`config.mk`:
```
export PLATFORM = ihp-sg13g2
export DESIGN_NAME = uart_f2m_tx
export DESIGN_NICKNAME = d
export VERILOG_FILES = /design/src/rtl/uart_f2m_pkg.sv /design/src/rtl/uart_f2m_fifo.sv /design/src/rtl/uart_f2m_tx.sv
export SDC_FILE = /design/constraint.sdc
export NUM_CORES = 1
export LEC_CHECK = 0
export BUFFER_PORTS_ARGS = -buffer_cell sg13g2_buf_2
export CAP_MARGIN = 0
export CORE_ASPECT_RATIO = 0.9
export CORE_MARGIN = 20
export CORE_UTILIZATION = 40
export DETAILED_ROUTE_END_ITERATION = 6
export GPL_TIMING_DRIVEN = 0
export MAX_ROUTING_LAYER = Metal4
export PLACE_DENSITY = 0.68
export SLEW_MARGIN = 10
export SYNTH_ARGS = -nofsm -noshare
export SYNTH_HDL_FRONTEND = slang
export SYNTH_HIERARCHICAL = 1
export SYNTH_SLANG_ARGS = --single-unit
```
`constraint.sdc`:
```
create_clock -name FAB_CCC_GL0 -period 1.8 [get_ports FAB_CCC_GL0]
set_clock_uncertainty 0.15 [all_clocks]
set_input_delay 0.18 -clock FAB_CCC_GL0 [delete_from_list [all_inputs] [get_ports FAB_CCC_GL0]]
set_output_delay 0.18 -clock FAB_CCC_GL0 [all_outputs]
set_load 0.02 [all_outputs]
```
`src/rtl/uart_f2m_pkg.sv`:
```
// Shared types and constants for the fabric-to-MSS UART transmitter.
package uart_f2m_pkg;

  typedef enum logic [2:0] {
    IDLE,
    START,
    DATA,
    PARITY,
    STOP
  } uart_tx_state_t;

  localparam int   UART_DATA_BITS  = 8;
  localparam logic UART_IDLE_LEVEL = 1'b1;

endpackage

```
`src/rtl/uart_f2m_fifo.sv`:
```
// Synchronous first-word fall-through byte FIFO; head data is valid whenever non-empty.
module uart_f2m_fifo #(
  parameter int DEPTH = 16
) (
  input  logic                     clk,
  input  logic                     rst_n,
  input  logic                     push,
  input  logic [7:0]               din,
  input  logic                     pop,
  output logic [7:0]               dout,
  output logic                     full,
  output logic                     empty,
  output logic [$clog2(DEPTH):0]   level
);

  localparam int AW = $clog2(DEPTH);
  localparam logic [AW:0] FULL_LEVEL = (AW + 1)'(DEPTH);

  logic [7:0]    mem [DEPTH];
  logic [AW-1:0] wptr;
  logic [AW-1:0] rptr;
  logic          do_push;
  logic          do_pop;

  assign full    = (level == FULL_LEVEL);
  assign empty   = (level == '0);
  assign do_push = push && !full;
  assign do_pop  = pop && !empty;
  assign dout    = mem[rptr];

  always_ff @(posedge clk) begin
    if (do_push) begin
      mem[wptr] <= din;
    end
  end

  // Pointers wrap naturally; occupancy is tracked separately so full/empty are unambiguous.
  always_ff @(posedge clk) begin
    if (!rst_n) begin
      wptr  <= '0;
      rptr  <= '0;
      level <= '0;
    end else begin
      if (do_push) wptr <= wptr + 1'b1;
      if (do_pop)  rptr <= rptr + 1'b1;
      if (do_push && !do_pop) begin
        level <= level + 1'b1;
      end else if (do_pop && !do_push) begin
        level <= level - 1'b1;
      end
    end
  end

endmodule

```
`src/rtl/uart_f2m_tx.sv`:
```
// Fabric-side UART transmitter feeding MMUART_0_RXD_F2M; 8N1, or 8E1 when
// UART_F2M_TX_PARITY_EN is defined.
module uart_f2m_tx
  import uart_f2m_pkg::*;
#(
  parameter int BAUD_DIV   = 434,
  parameter int FIFO_DEPTH = 16
) (
  input  logic                          FAB_CCC_GL0,
  input  logic                          FAB_RESET_N,
  input  logic [7:0]                    TX_DATA,
  input  logic                          TX_VALID,
  output logic                          TX_READY,
  output logic                          TXD_F2M,
  output logic                          TX_BUSY,
  output logic [$clog2(FIFO_DEPTH):0]   FIFO_LEVEL
);

  localparam logic [15:0] BAUD_RELOAD = 16'(BAUD_DIV - 1);
  localparam logic [2:0]  LAST_IDX    = 3'(UART_DATA_BITS - 1);

  uart_tx_state_t state_q, state_d;
  logic [15:0]    baud_q, baud_d;
  logic [7:0]     shift_q, shift_d;
  logic [2:0]     idx_q, idx_d;
  logic           txd_q, txd_d;
`ifdef UART_F2M_TX_PARITY_EN
  logic           par_q, par_d;
`endif

  logic       push;
  logic       pop;
  logic       fifo_full;
  logic       fifo_empty;
  logic [7:0] fifo_dout;
  logic       tc;

  assign TX_READY = FAB_RESET_N && !fifo_full;
  assign push     = TX_VALID && TX_READY;
  assign TXD_F2M  = txd_q;
  assign TX_BUSY  = (state_q != IDLE) || !fifo_empty;
  assign tc       = (baud_q == '0);

  uart_f2m_fifo #(
    .DEPTH (FIFO_DEPTH)
  ) u_fifo (
    .clk   (FAB_CCC_GL0),
    .rst_n (FAB_RESET_N),
    .push  (push),
    .din   (TX_DATA),
    .pop   (pop),
    .dout  (fifo_dout),
    .full  (fifo_full),
    .empty (fifo_empty),
    .level (FIFO_LEVEL)
  );

  always_comb begin
    state_d = state_q;
    baud_d  = baud_q - 16'd1;
    shift_d = shift_q;
    idx_d   = idx_q;
    pop     = 1'b0;
`ifdef UART_F2M_TX_PARITY_EN
    par_d   = par_q;
`endif
    unique case (state_q)
      IDLE: begin
        baud_d = BAUD_RELOAD;
        if (!fifo_empty) begin
          pop     = 1'b1;
          shift_d = fifo_dout;
          idx_d   = '0;
          state_d = START;
`ifdef UART_F2M_TX_PARITY_EN
          par_d   = ^fifo_dout;
`endif
        end
      end
      START: begin
        if (tc) begin
          baud_d  = BAUD_RELOAD;
          state_d = DATA;
        end
      end
      DATA: begin
        if (tc) begin
          baud_d  = BAUD_RELOAD;
          shift_d = shift_q >> 1;
          idx_d   = idx_q + 3'd1;
          if (idx_q == LAST_IDX) begin
`ifdef UART_F2M_TX_PARITY_EN
            state_d = PARITY;
`else
            state_d = STOP;
`endif
          end
        end
      end
`ifdef UART_F2M_TX_PARITY_EN
      PARITY: begin
        if (tc) begin
          baud_d  = BAUD_RELOAD;
          state_d = STOP;
        end
      end
`endif
      STOP: begin
        if (tc) begin
          baud_d = BAUD_RELOAD;
          // A queued byte starts its frame straight out of STOP, with no idle gap.
          if (!fifo_empty) begin
            pop     = 1'b1;
            shift_d = fifo_dout;
            idx_d   = '0;
            state_d = START;
`ifdef UART_F2M_TX_PARITY_EN
            par_d   = ^fifo_dout;
`endif
          end else begin
            state_d = IDLE;
          end
        end
      end
      default: begin
        baud_d  = BAUD_RELOAD;
        state_d = IDLE;
      end
    endcase
  end

  // The line level is computed from the next state so TXD_F2M comes straight from a flop.
  always_comb begin
    txd_d = UART_IDLE_LEVEL;
    case (state_d)
      START:  txd_d = 1'b0;
      DATA:   txd_d = shift_d[0];
`ifdef UART_F2M_TX_PARITY_EN
      PARITY: txd_d = par_d;
`endif
      default: txd_d = UART_IDLE_LEVEL;
    endcase
  end

  always_ff @(posedge FAB_CCC_GL0) begin
    if (!FAB_RESET_N) begin
      state_q <= IDLE;
      baud_q  <= BAUD_RELOAD;
      shift_q <= '0;
      idx_q   <= '0;
      txd_q   <= UART_IDLE_LEVEL;
`ifdef UART_F2M_TX_PARITY_EN
      par_q   <= 1'b0;
`endif
    end else begin
      state_q <= state_d;
      baud_q  <= baud_d;
      shift_q <= shift_d;
      idx_q   <= idx_d;
      txd_q   <= txd_d;
`ifdef UART_F2M_TX_PARITY_EN
      par_q   <= par_d;
`endif
    end
  end

endmodule
```
### Yosys cells after proc, flatten, opt, wreduce, memory -nomap -nowiden

Memory sizes are Yosys's and may differ from the RTL's. A register that Yosys moved wholly into a read port is not among the register bits.
Cells that the tools add are included.

* memories: 1
* bits in writable memories: 128
* input port bits: 11
* word-level logic and storage cells: 72
* output and inout bits: 8
* bits in registers: 44

* bitwise logic cells: 2
* reduce and logical (&&, ||, !) cells: 20
* muxes and demuxes: 25
* eq/ne operators: 9
* add/sub/neg operators: 6

Memory list
* u_fifo.mem: words 16, bits a word 8, read ports 1, clocked after Yosys merged registers in 1, write ports 1, RTL line uart_f2m_fifo.sv:19 `logic [7:0] mem [DEPTH];`

Operator list (number)
* two-way mux 3 bit: 8
* two-way mux 8 bit: 3
* case mux 8 bit (3 select lines): 1
* logical NOT 16 bit: 1
* subtractor 16 x 1 -> 16 bit, second input constant: 1
* case mux 3 bit (4 select lines): 1
* two-way mux 5 bit: 2
* case mux 3 bit (3 select lines): 1
* adder 4 x 1 -> 4 bit, second input constant: 2
* two-way mux 4 bit: 2
* equality test 3 x 1 -> 1 bit, second input constant: 2
* equality test 3 x 2 -> 1 bit, second input constant: 2
* equality test 3 bit, second input constant: 2
* logical AND 1 bit: 6
* nonzero test 3 bit: 2
* OR reduction 3 bit: 2
* adder 5 x 1 -> 5 bit, second input constant: 1
* equality test 5 bit, second input constant: 1
* logical NOT 5 bit: 1
* two-way mux 1 bit: 5
* subtractor 5 x 1 -> 5 bit, second input constant: 1
* logical NOT 1 bit: 4
* inequality test 2 bit, second input constant: 2
* case mux 1 bit (2 select lines): 2
* 6 further kinds: 7

### Longest topological paths before layout

Gate-level depths: netlist (run 1).

* depth in word-level cells: 9
* depth in mapped cells: 12
* mapped depth without buffers: 9

### By module

Netlist (run 1), hierarchy kept.

By module, submodules not included
* uart_f2m_fifo: seq. area each 7103.4 um^2, area each 12520.6 um^2, cells an instance 494, times used 1
* uart_f2m_tx: seq. area each 1518.7 um^2, area each 2743.1 um^2, cells an instance 157, times used 1

### Worst setup path before layout (run 1)

OpenSTA, ideal clock, no wires.

* kind: reg2reg
* start point: register u_fifo.level[3]
* end point: register u_fifo.level[4]
* data arrival time: 1613 ps
* slack: -80 ps
* library setup time: 117 ps
* stages on the path, launching flop included: 12
* buffers on the path: 3
* required time: 1533 ps
* cell sequence: dfrbpq_1 buf_8 or4_2 nor2_1 nor3_1 and2_1 buf_8 buf_1 nand3b_1 nor3_1 mux2_1 and2_1

* word-level cells in the longest chain between the ends: 8
* elaborated cells between the ends (all ways): 20

RTL lines
* start: declaration: RTL line uart_f2m_fifo.sv:13 `output logic [$clog2(DEPTH):0] level`
* start signal: assignment: RTL line uart_f2m_fifo.sv:47 `level <= level + 1'b1;`
* start signal: assignment: RTL line uart_f2m_fifo.sv:49 `level <= level - 1'b1;`
* logical NOT 5 bit (*): RTL line uart_f2m_fifo.sv:26 `assign empty = (level == '0);`
* via fifo_empty: RTL line uart_f2m_tx.sv:34 `logic fifo_empty;`
* two-way mux 1 bit (*): RTL line uart_f2m_tx.sv:70, uart_f2m_tx.sv:112
* two-way mux 1 bit: RTL line uart_f2m_tx.sv:109 `if (tc) begin`
* case mux 1 bit (2 select lines) (*): RTL line uart_f2m_tx.sv:67 `unique case (state_q)`
* via pop: RTL line uart_f2m_tx.sv:32 `logic pop;`
* logical AND 1 bit (*): RTL line uart_f2m_fifo.sv:28 `assign do_pop = pop && !empty;`
* logical NOT 1 bit: RTL line uart_f2m_fifo.sv:46 `if (do_push && !do_pop) begin`
* logical AND 1 bit: RTL line uart_f2m_fifo.sv:46
* two-way mux 5 bit or nonzero test 2 bit (tied branches)

The timed path passes the listed nets; every way through them passes the cells marked *. The select of a mux whose other input is x is not followed.
A chain may end at the register's enable or synchronous reset.

### Worst setup path in the final report (run 1)

* start point: register u_fifo.level[2]
* end point: register u_fifo.level[2]

* word-level cells in the longest chain between the ends: 8
* elaborated cells between the ends (all ways): 20

RTL lines
* equality test 5 bit (*): RTL line uart_f2m_fifo.sv:25 `assign full = (level == FULL_LEVEL);`
* via fifo_full: RTL line uart_f2m_tx.sv:33 `logic fifo_full;`
* logical NOT 1 bit (*): RTL line uart_f2m_tx.sv:38 `assign TX_READY = FAB_RESET_N && !fifo_full;`
* logical AND 1 bit (*): RTL line uart_f2m_tx.sv:38
* logical AND 1 bit (*): RTL line uart_f2m_tx.sv:39 `assign push = TX_VALID && TX_READY;`
* via push: RTL line uart_f2m_tx.sv:31 `logic push;`
* logical AND 1 bit (*): RTL line uart_f2m_fifo.sv:27 `assign do_push = push && !full;`
* logical NOT 1 bit: RTL line uart_f2m_fifo.sv:48 `end else if (do_pop && !do_push) begin`
* logical AND 1 bit: RTL line uart_f2m_fifo.sv:48
* nonzero test 2 bit (no line)

Marked as above.

==> metrics.yaml, run 1 <==
global_routing:
  grt_pass1_wl_um: 40100
  antenna_found_initial: 0
  overflow: 0
  grt_max_degree: 17
  grt_usage_pct: 8.64
  grt_pass1_vias: 5966
cts:
  numCtsBuffers: 49
  cts_tree: "built"
  cts_htree_levels: 5
  cts_sinks: 176
  cts.clk_slew.worst_paths_ns: 0.03
  cts-root-buf: "buf_8"
  clk_latency_ns: 0.37
  clockBufferDepth: 3
setup_path:
  crit_family: "simple AND/OR/NAND/NOR gates"
  critPathKind: "register to register"
  cp.arrival_ns: 1.88
  crit_slowest_cell: "nor4_2"
  crit_buf_inv: 6
  critPathMaxStageDelay_ns: 0.20
  r2r-start: "u_fifo/level[2]"
  crit_path_end: "u_fifo/level[2]"
  worstPathRequired_ns: 1.90
  crit_cells: 14
  crit_fanout: 7
  crit_chain: "buf_8 > buf_8 > nor4_2 > nand2_2 > inv_4 > nor2_2 > and2_1 > buf_2 > buf_8 > buf_1 > o21ai_1 > nand4_1 > o21ai_1 > mux2_1"
  cpMostUsedCell: "buf_8"
  critPathCaptureType: "register"
  start_kind: "register"
  rr_endpoint: "u_fifo/level[2]"
  worst-r2r-cell-count: 14
  reg2reg_slack_ns: 0.02
  cp-startpoint: "u_fifo/level[2]"
finish:
  fillers: 1983
  utilization_pct: 52.0
  n_antenna_cell: 0
  drive_gt1_share_pct: 13.6
  syn2layout_area_growth_pct: 27.0
  final_cell_count_no_fill: 994
  final_nets: 991
sta:
  layout_worst_path_cycle_share_pct: 98.8
  finalSetupViolCount: 0
  fin_crit_ns: 1.78
  final_max_slew_viol_count: 0
  finalHoldViolations: 0
  drv_fanout: 1
  worst_slew_pin_slew_ns: 0.456
  setup_tns_ns: 0
  slew-limit-headroom_pct: 81.8
  grt_setup_unrepaired: "yes"
  fmaxAchievable_ghz: 0.562
drt:
  drc: 0
  drtIter0Drc: 262
  viasPerCell: 5.61
  vias: 5578
  wl_metal2_um: 13500
  firstDrtPassIters: 4
  wire_per_inst_um: 26.1
  route.metal4.wl_um: 310
  wl_metal3_um: 12200
  ant_nets: 0
  routed_wl_um: 26000
synthesis:
  synth-simple-area-share_pct: 9.08
  ys_types: 35
  yosysSeqAreaShare_pct: 56.5
  synth_comb_area_leader: "multiplexers"
  synth_warnings: 4
  syn-cell-area_sq_mm: 0.0153
  synthTopCellsByCount: "dfrbpq_1 (176), mux2_1 (133), buf_1 (38)"
  ys_ff_latch: 176
  yosysMostFrequentCell: "dfrbpq_1"
  synthMuxAreaShare_pct: 23.8
  synth_xor_area_share_pct: 1.05
  synth_largest_area_cell: "dfrbpq_1"
  ys.flop_type: "dfrbpq_1"
  synthTopCellsByArea: "dfrbpq_1 (56%), mux2_1 (16%), mux4_1 (8.0%), buf_1 (1.8%), buf_8 (1.7%)"
  synth_top_area_share_pct: 56.5
  synth_compound_area_share_pct: 4.55
  avgSynthCellArea_sq_um: 23.4
  syn_inst: 651
status:
  violations: "max-fanout violations"
  outcome: "finished with violations"
pwr:
  ir_worst_vdd_mv: 4.98
  powerDensity_mw_per_mm2: 532
  p_leak_nw: 1250
  finalPower_mw: 10.3
flow_run:
  maxCapViolCount: 0
floorplan:
  start_util_pct: 41.0
  taps: 0
  core-area_sq_mm: 0.0373
  dieArea_sq_mm: 0.0554
  die_h_um: 225
  io_pins: 19
  rows: 48
  die_w_um: 246
worst_hold_path:
  holdPathStages: 4
  hp-class: "input pin to register"
placed_design:
  gp_congestion: 0.573
  dp_cells: 865
  hpwl_um: 18100
  io_buffers: 10
-- worst min path at each step --
| stage | slack, ns | to | start |
|---|---|---|---|
| 2_1_floorplan | 0.10 | baud_q[15] | baud_q[15] |
| 3_3_place_gp | 0.12 | baud_q[15] | baud_q[15] |
| 3_5_place_dp | 0.12 | baud_q[15] | baud_q[15] |
| 4_1_cts | 0.02 | baud_q[15] | FAB_RESET_N |
| 5_1_grt | 0.05 | baud_q[15] | FAB_RESET_N |
| 6_report | 0.05 | baud_q[15] | FAB_RESET_N |
-- tightest hold or removal path, delay by kind of cell --
family,cells,cell delay [ns]
AND/OR/NAND/NOR,2,0.16
buffers and inverters,2,0.19
-- final cells by class --
type,count,area [sq um],share of cell area [%]
multi-input cells,397,6000,30.9
tie cells,176,1280,6.59
inverters,13,76.2,0.393
clock inverters,16,87.1,0.449
plain buffers,57,719,3.71
repair buffers,110,1090,5.63
clock buffers,49,1500,7.76
flip-flops and latches,176,8630,44.5
-- layout by cell type (no fill, tap or decap), drive strengths merged --
master and n:
buf 206, tiehi 176, dfrbpq 176, mux2 133, nor2 35, mux4 32, inv 29, a21oi 29
nand2 27, a22oi 23, o21ai 18, nand3 14, and2 12, dlygate4sd3 10, nand2b 9, nand3b 8
nand4 8, nor3 8, nor2b 7, or3 7, nor4 6, xnor2 6, xor2 5, or4 3
or2 3, and3 2, and4 1, a21o 1
-- state kept, by name, indices dropped and copies added (netlist names), named ones only --
signal and cells:
idx_q 3, u_fifo/level 5, TXD_F2M 1, baud_q 16, u_fifo/mem 128, u_fifo/wptr 4
state_q 3, shift_q 8, u_fifo/rptr 4
-- per-stage QoR --
step                hold slack [ns]  setup slack, ns  instance area (sq um)
detailed placement            0.116           -0.488                  16900
CTS                          0.0232          -0.0439                  19000
global placement              0.119           -0.321                  16700
finish                       0.0454           0.0210                  19400
global route                 0.0505          -0.0819                  19400
floorplan                     0.104           0.0238                  16600
-- kinds of logic (layout without fill, tap and decap cells) --
| logic type | count (synthesis) | count (layout) |
|---|---|---|
| AO/OA/AOI/OAI | 71 | 71 |
| XOR/XNOR | 11 | 11 |
| buffers and inverters | 76 | 245 |
| flip-flops | 176 | 176 |
| multiplexers | 165 | 165 |
| other | 2 | 176 |
| AND/OR/NAND/NOR | 150 | 150 |
-- where the power goes --
group          switching, mW  internal, mW
Combinational          0.355         0.384
Clock                   1.29          2.66
Sequential            0.0697          5.55
Total                   1.72          8.59
-- metal layers --
metal	global-route usage, %	share of wire (%)
Metal5	-	0
Metal4	0	1.2
Metal2	14.9	52
Metal3	10.5	47
-- repair_timing --
action	in CTS	in global routing
setup endpoints to repair	153	114
setup buffers	29	37
pin swaps	15	21
resized for setup	48	29
cloned	0	0
hold endpoints to repair	52	0
hold buffers	10	0
Power figures use the tool's default switching activity.
==> run 2: changes to the inputs <==
CORE_ASPECT_RATIO = 1.4   (was 0.9)
==> run 2 against run 1 <==
Compared with the run above:
- the run still ends with max-fanout violations unresolved
- sequential power hardly changed
- maximum frequency grew 0.75%
- worst setup slack improved by 0.013 ns
- first-iteration DRC count rose by 5.3%
- hold slack got worse by 0.025 ns
- clock-buffer cell count unchanged
- die area rose by 0.36%
- register-to-register slack barely moved
- sequential share of layout area grew 0.68 points
- global-route usage hardly changed
- power shrank 0.91%
- wire length shrank 1.2%
- largest cell class unchanged
==> metrics.yaml, run 2 (synthesis gave the netlist of run 1 again) <==
sta:
  grt_setup_unrepaired: "yes"  # unchanged
  finalSetupViolCount: 0  # unchanged
  fin_crit_ns: 1.77  # was 1.78 ns
  drv_fanout: 1  # unchanged
  finalHoldViolations: 0  # unchanged
  slew-limit-headroom_pct: 84.5  # was 81.8%
  fmaxAchievable_ghz: 0.566  # was 0.562 GHz
  worst_slew_pin_slew_ns: 0.389  # was 0.456 ns
  final_max_slew_viol_count: 0  # unchanged
  layout_worst_path_cycle_share_pct: 98.1  # was 98.8%
  setup_slack_ns: 0.0342  # was 0.0210 ns
floorplan:
  die_h_um: 271  # was 225 um
  die_w_um: 205  # was 246 um
  taps: 0  # unchanged
  start_util_pct: 40.9  # was 41.0%
  rows: 60  # was 48
  core-area_sq_mm: 0.0373  # about the same
  io_pins: 19  # unchanged
  dieArea_sq_mm: 0.0556  # was 0.0554 sq mm
setup_path:
  critPathKind: "register to register"  # unchanged
  crit_fanout: 8  # was 7
  worstPathRequired_ns: 1.91  # was 1.90 ns
  critPathCaptureType: "register"  # unchanged
  start_kind: "register"  # unchanged
  cp.arrival_ns: 1.87  # was 1.88 ns
global_routing:
  grt_pass1_wl_um: 39900  # was 40,100 um
  grt_usage_pct: 8.68  # was 8.64%
  grt_max_degree: 17  # unchanged
  overflow: 0  # unchanged
  antenna_found_initial: 0  # unchanged
  grt_pass1_vias: 5833  # was 5,966
finish:
  syn2layout_area_growth_pct: 25.1  # was 27.0%
  reg.largest.list: "u_fifo/mem: 128 flops, baud_q: 16 flops, shift_q: 8 flops"  # unchanged
  drive_gt1_share_pct: 13.9  # was 13.6%
  top_register: "u_fifo/mem"  # unchanged
  final_common_cell: "tiehi"  # unchanged
  largest_reg_flops: 128  # unchanged
  fillers: 2006  # was 1,983
  regArea_sq_mm: 0.00864  # was 0.00863 sq mm
  final_nets: 958  # was 991
  utilization_pct: 51.2  # was 52.0%
  multi_input_area_sq_mm: 0.00596  # was 0.00600 sq mm
  final_cell_mix: "tiehi (176), dfrbpq_1 (167), mux2_1 (133)"  # was tiehi (176), dfrbpq_1 (169), mux2_1 (133)
  n_antenna_cell: 0  # unchanged
drt:
  drtIter0Drc: 276  # was 262
  firstDrtPassIters: 4  # unchanged
  viasPerCell: 5.68  # was 5.61
  ant_nets: 0  # unchanged
  routed_wl_um: 25700  # was 26,000 um
  drc: 0  # unchanged
  wire_per_inst_um: 26.7  # was 26.1 um
  vias: 5458  # was 5,578
status:
  violations: "max-fanout violations"  # unchanged
  outcome: "finished with violations"  # unchanged
flow_run:
  maxCapViolCount: 0  # unchanged
cts:
  clockBufferDepth: 3  # unchanged
  cts_tree: "built"  # unchanged
  cts-root-buf: "buf_8"  # unchanged
  cts_htree_levels: 5  # unchanged
  cts_sinks: 176  # unchanged
  cts.clk_slew.worst_paths_ns: 0.03  # about the same
  numCtsBuffers: 49  # unchanged
  clk_latency_ns: 0.37  # about the same
placed_design:
  preCtsSetupSlack_ns: -0.583  # was -0.488 ns
  gp_congestion: 0.578  # was 0.573
  hpwl_um: 18700  # was 18,100 um
  io_buffers: 10  # unchanged
pwr:
  powerDensity_mw_per_mm2: 535  # was 532 mW/mm^2
  ir_worst_vdd_mv: 7.57  # was 4.98 mV
  finalPower_mw: 10.2  # was 10.3 mW
  p_leak_nw: 1270  # was 1250 nW
worst_hold_path:
  hp-class: "input pin to register"  # unchanged
==> run 2: through the flow <==
step	TNS (ns)	cell area [sq um]	hold WS [ns]	instances
floorplan	0	16600	0.104	825
global placement	-18.00	16700	0.117	835
detailed placement	-36.38	16900	0.111	865
CTS	-0.00748	18900	0.00356	951
global route	-0.158	19100	0.00176	961
finish	0	19100	0.0204	961
==> run 2: report_power, final <==
part | internal (mW) | switching [mW] | total (mW)
logic | 0.337 | 0.338 | 0.675
clock network | 2.66 | 1.26 | 3.93
registers | 5.55 | 0.0704 | 5.62
total | 8.55 | 1.67 | 10.2
==> run 2: path summary, 6_finish.rpt <==
kind	start	to	slack [ns]	cells after the start
worst max register to register	u_fifo/level[2]	u_fifo/level[4]	0.03	10
worst max-delay path	u_fifo/level[2]	u_fifo/level[4]	0.03	10
worst min-delay path	FAB_RESET_N	u_fifo/level[4]	0.02	3
worst min register to register	state_q[0]	state_q[2]	0.11	1
==> run 2: area by class of cell <==
type                            count  share of cell area [%]
Timing Repair Buffer               75                    4.04
Inverter                           13                   0.380
Clock buffer                       49                    7.87
Clock inverter                     16                   0.456
Sequential cell                   176                    45.2
Multi-Input combinational cell    397                    31.2
Buffer                             59                    4.12
Tie cell                          176                    6.69
==> run 2: repair_timing <==
| action | in CTS | in global routing |
|---|---|---|
| hold buffers | 9 | 0 |
| setup buffers | 16 | 12 |
| setup endpoints to repair | 153 | 104 |
| pin swaps | 10 | 12 |
| hold endpoints to repair | 50 | 0 |
| gates resized for setup | 45 | 27 |
==> run 2: critical path, cell delays in order, from the launching register on <==
cell and delay (ns):
dfrbpq_2 0.19, buf_8 0.08, or4_2 0.26, nor2_2 0.09, nor3_2 0.05, and2_1 0.10
buf_8 0.09, nand3b_1 0.23, nor3_2 0.16, mux2_1 0.18, and2_1 0.07
==> run 2: layer usage <==
metal | wire length, um | global-route usage [%]
Metal4 | 394 | 0
Metal3 | 9890 | 8.82
Metal5 | 0 | -
Metal2 | 15400 | 17.2
==> run 3: changes to the inputs <==
BUFFER_PORTS_ARGS = default   (was -buffer_cell sg13g2_buf_2)
DONT_BUFFER_PORTS = 1   (was default)
==> run 3 against run 2 <==
Compared with the run above:
- the run still ends with max-fanout violations unresolved
- non-clock buffer count increased by 7
- register-to-register slack got worse by 0.02 ns
- sequential cell count unchanged
- critical path depth unchanged
- hold slack improved by 0.099 ns
- power increased by 0.28%
- clock power about the same
- maximum frequency decreased by 1.3%
- largest cell class unchanged
- highest routed layer unchanged
==> metrics.yaml, run 3 (synthesis gave the netlist of run 1 again) <==
drt:
  ant_nets: 0  # unchanged
  viasPerCell: 5.70  # was 5.68
  top_layer: "Metal4"  # unchanged
  wl_metal3_um: 9930  # was 9890 um
  wl_metal2_um: 14700  # was 15,400 um
  drtIter0Drc: 297  # was 276
  firstDrtPassIters: 4  # unchanged
  drc: 0  # unchanged
  wire_per_inst_um: 26.5  # was 26.7 um
  vias: 5520  # was 5,458
  routed_wl_um: 25600  # was 25,700 um
  route.metal4.wl_um: 999  # was 394 um
cts:
  cts-root-buf: "buf_8"  # unchanged
  cts.clk_slew.worst_paths_ns: 0.03  # about the same
  cts_htree_levels: 5  # unchanged
  numCtsBuffers: 49  # unchanged
  clockBufferDepth: 3  # unchanged
  cts_sinks: 176  # unchanged
  cts_tree: "built"  # unchanged
  clk_latency_ns: 0.37  # about the same
setup_path:
  crit_fanout: 6  # was 8
  rr_endpoint: "u_fifo/level[4]"  # unchanged
  critPathCaptureType: "register"  # unchanged
  reg2reg_slack_ns: 0.01  # was 0.03 ns
  cp.arrival_ns: 1.90  # was 1.87 ns
  critPathKind: "register to register"  # unchanged
  start_kind: "register"  # unchanged
  worst-r2r-cell-count: 10  # unchanged
  worstPathRequired_ns: 1.91  # about the same
  r2r-start: "u_fifo/level[3]"  # was u_fifo/level[2]
floorplan:
  start_util_pct: 40.9  # unchanged
  taps: 0  # unchanged
  io_pins: 19  # unchanged
  die_w_um: 205  # unchanged
  rows: 60  # unchanged
  die_h_um: 271  # unchanged
  core-area_sq_mm: 0.0373  # unchanged
  dieArea_sq_mm: 0.0556  # unchanged
pwr:
  intPower_mw: 8.57  # was 8.55 mW
  pwr-share-clk_pct: 38.4  # about the same
  p_sw_mw: 1.67  # about the same
  ir_worst_vdd_mv: 8.92  # was 7.57 mV
  p_leak_nw: 1260  # was 1270 nW
  powerDensity_mw_per_mm2: 531  # was 535 mW/mm^2
  seqPwrFrac_pct: 54.9  # was 55.0%
  swShare_pct: 16.3  # was 16.4%
  power_frac_comb_pct: 6.8  # was 6.6%
flow_run:
  maxCapViolCount: 0  # unchanged
sta:
  slew-limit-headroom_pct: 83.0  # was 84.5%
  fmaxAchievable_ghz: 0.559  # was 0.566 GHz
  finalSetupViolCount: 0  # unchanged
  grt_setup_unrepaired: "yes"  # unchanged
  final_max_slew_viol_count: 0  # unchanged
  fin_crit_ns: 1.79  # was 1.77 ns
  drv_fanout: 1  # unchanged
  worst_slew_pin_slew_ns: 0.427  # was 0.389 ns
  finalHoldViolations: 0  # unchanged
  layout_worst_path_cycle_share_pct: 99.4  # was 98.1%
finish:
  final_cell_mix: "tiehi (176), dfrbpq_1 (167), mux2_1 (133)"  # unchanged
  top_register: "u_fifo/mem"  # unchanged
  final_nets: 965  # was 958
  final_common_cell: "tiehi"  # unchanged
  largest_reg_flops: 128  # unchanged
  syn2layout_area_growth_pct: 26.4  # was 25.1%
  n_antenna_cell: 0  # unchanged
  final_cell_count_no_fill: 968  # was 961
  drive_gt1_share_pct: 13.4  # was 13.9%
  reg.largest.list: "u_fifo/mem: 128 flops, baud_q: 16 flops, shift_q: 8 flops"  # unchanged
  stdcell_area_sq_mm: 0.0193  # was 0.0191 sq mm
global_routing:
  grt_max_degree: 17  # unchanged
  grt_usage_pct: 8.72  # was 8.68%
  grt_pass1_wl_um: 40000  # was 39,900 um
  overflow: 0  # unchanged
  grt_pass1_vias: 5931  # was 5,833
  antenna_found_initial: 0  # unchanged
status:
  outcome: "finished with violations"  # unchanged
  violations: "max-fanout violations"  # unchanged
placed_design:
  dp_cells: 854  # was 865
  hpwl_um: 18300  # was 18,700 um
  gp_congestion: 0.577  # was 0.578
  io_buffers: 0  # was 10
  dpl_cell_area_sq_mm: 0.0168  # was 0.0169 sq mm
worst_hold_path:
  holdPathStages: 1  # was 3
  min_to: "state_q[2]"  # was u_fifo/level[4]
  hp-start: "state_q[0]"  # was FAB_RESET_N
  hp-class: "register to register"  # was input pin to register
==> run 3: cell types whose count changed in the layout (fill, tap and decap cells not counted) <==
cell,previous run,this run
buf_4,16,7
or3_2,1,2
or3_1,6,5
buf_8,55,59
buf_1,71,76
buf_16,16,18
buf_2,16,14
dlygate4sd3_1,9,16
==> run 3: power by group through the flow <==
stage | clock (mW) | sequential [mW] | combinational [mW]
after floorplan | 0 | 5.64 | 0.460
after global placement | 0 | 5.67 | 0.562
after detailed placement | 0 | 5.67 | 0.597
after CTS | 3.98 | 5.62 | 0.675
after global routing | 4.14 | 5.64 | 0.768
final | 3.93 | 5.62 | 0.695
==> run 3: layer usage <==
| layer | global-route usage, % | vias to the layer above |
|---|---|---|
| Metal4 | 0.0953 | 0 |
| Metal3 | 8.88 | 117 |
| Metal5 | - | - |
| Metal1 | - | 2961 |
| Metal2 | 17.1 | 2442 |
==> run 3: through the flow <==
step / power, mW / hold slack [ns] / worst slack (ns) / TNS (ns) / util, %
6_report: 10.2 / 0.119 / 0.0116 / 0 / 51.7
3_3_place_gp: 6.23 / 0.117 / -0.420 / -32.70 / 44.4
3_5_place_dp: 6.26 / 0.112 / -0.571 / -52.56 / 44.9
2_1_floorplan: 6.10 / 0.104 / 0.0238 / 0 / -
4_1_cts: 10.3 / -0.274 / -0.0292 / -0.185 / 51.1
5_1_grt: 10.5 / 0.130 / -0.0718 / -2.21 / 51.7
==> run 3: worst max-delay path, cell delays in order, from the launching register on <==
cell      delay (ns)
dfrbpq_2        0.21
buf_8           0.09
or4_2           0.26
nor2_2          0.10
nor3_2          0.06
and2_2          0.12
buf_16          0.09
nand3b_1        0.22
nor3_2          0.14
mux2_1          0.19
and2_1          0.07
==> run 3: worst max-delay path by stage <==
stage,start,endpoint,cells after the start
after detailed placement,register,TXD_F2M,10
after CTS,u_fifo/level[4],u_fifo/mem[9][5],13
final,u_fifo/level[3],u_fifo/level[4],10
after floorplan,u_fifo/level[1],u_fifo/mem[9][0],12
after global routing,u_fifo/level[0],u_fifo/mem[11][0],13
after global placement,register,TXD_F2M,9
==> run 3: cell type report <==
| class | instances | area, sq um |
|---|---|---|
| clock buffers | 49 | 1500 |
| tie cells | 176 | 1280 |
| inverters | 13 | 72.6 |
| clock inverters | 16 | 87.1 |
| plain buffers | 59 | 807 |
| repair buffers | 82 | 938 |
| flip-flops and latches | 176 | 8640 |
| multi-input cells | 397 | 5970 |
| fillers | 1997 | 18000 |
==> run 3: what timing repair did <==
action                                  in CTS  in global routing
cloned                                       0                  0
pin swaps                                   12                 15
gates resized for setup                     59                 26
hold buffers                                16                  1
hold endpoints to repair                    69                  4
setup buffers                               25                 17
endpoints found under the setup margin     152                113
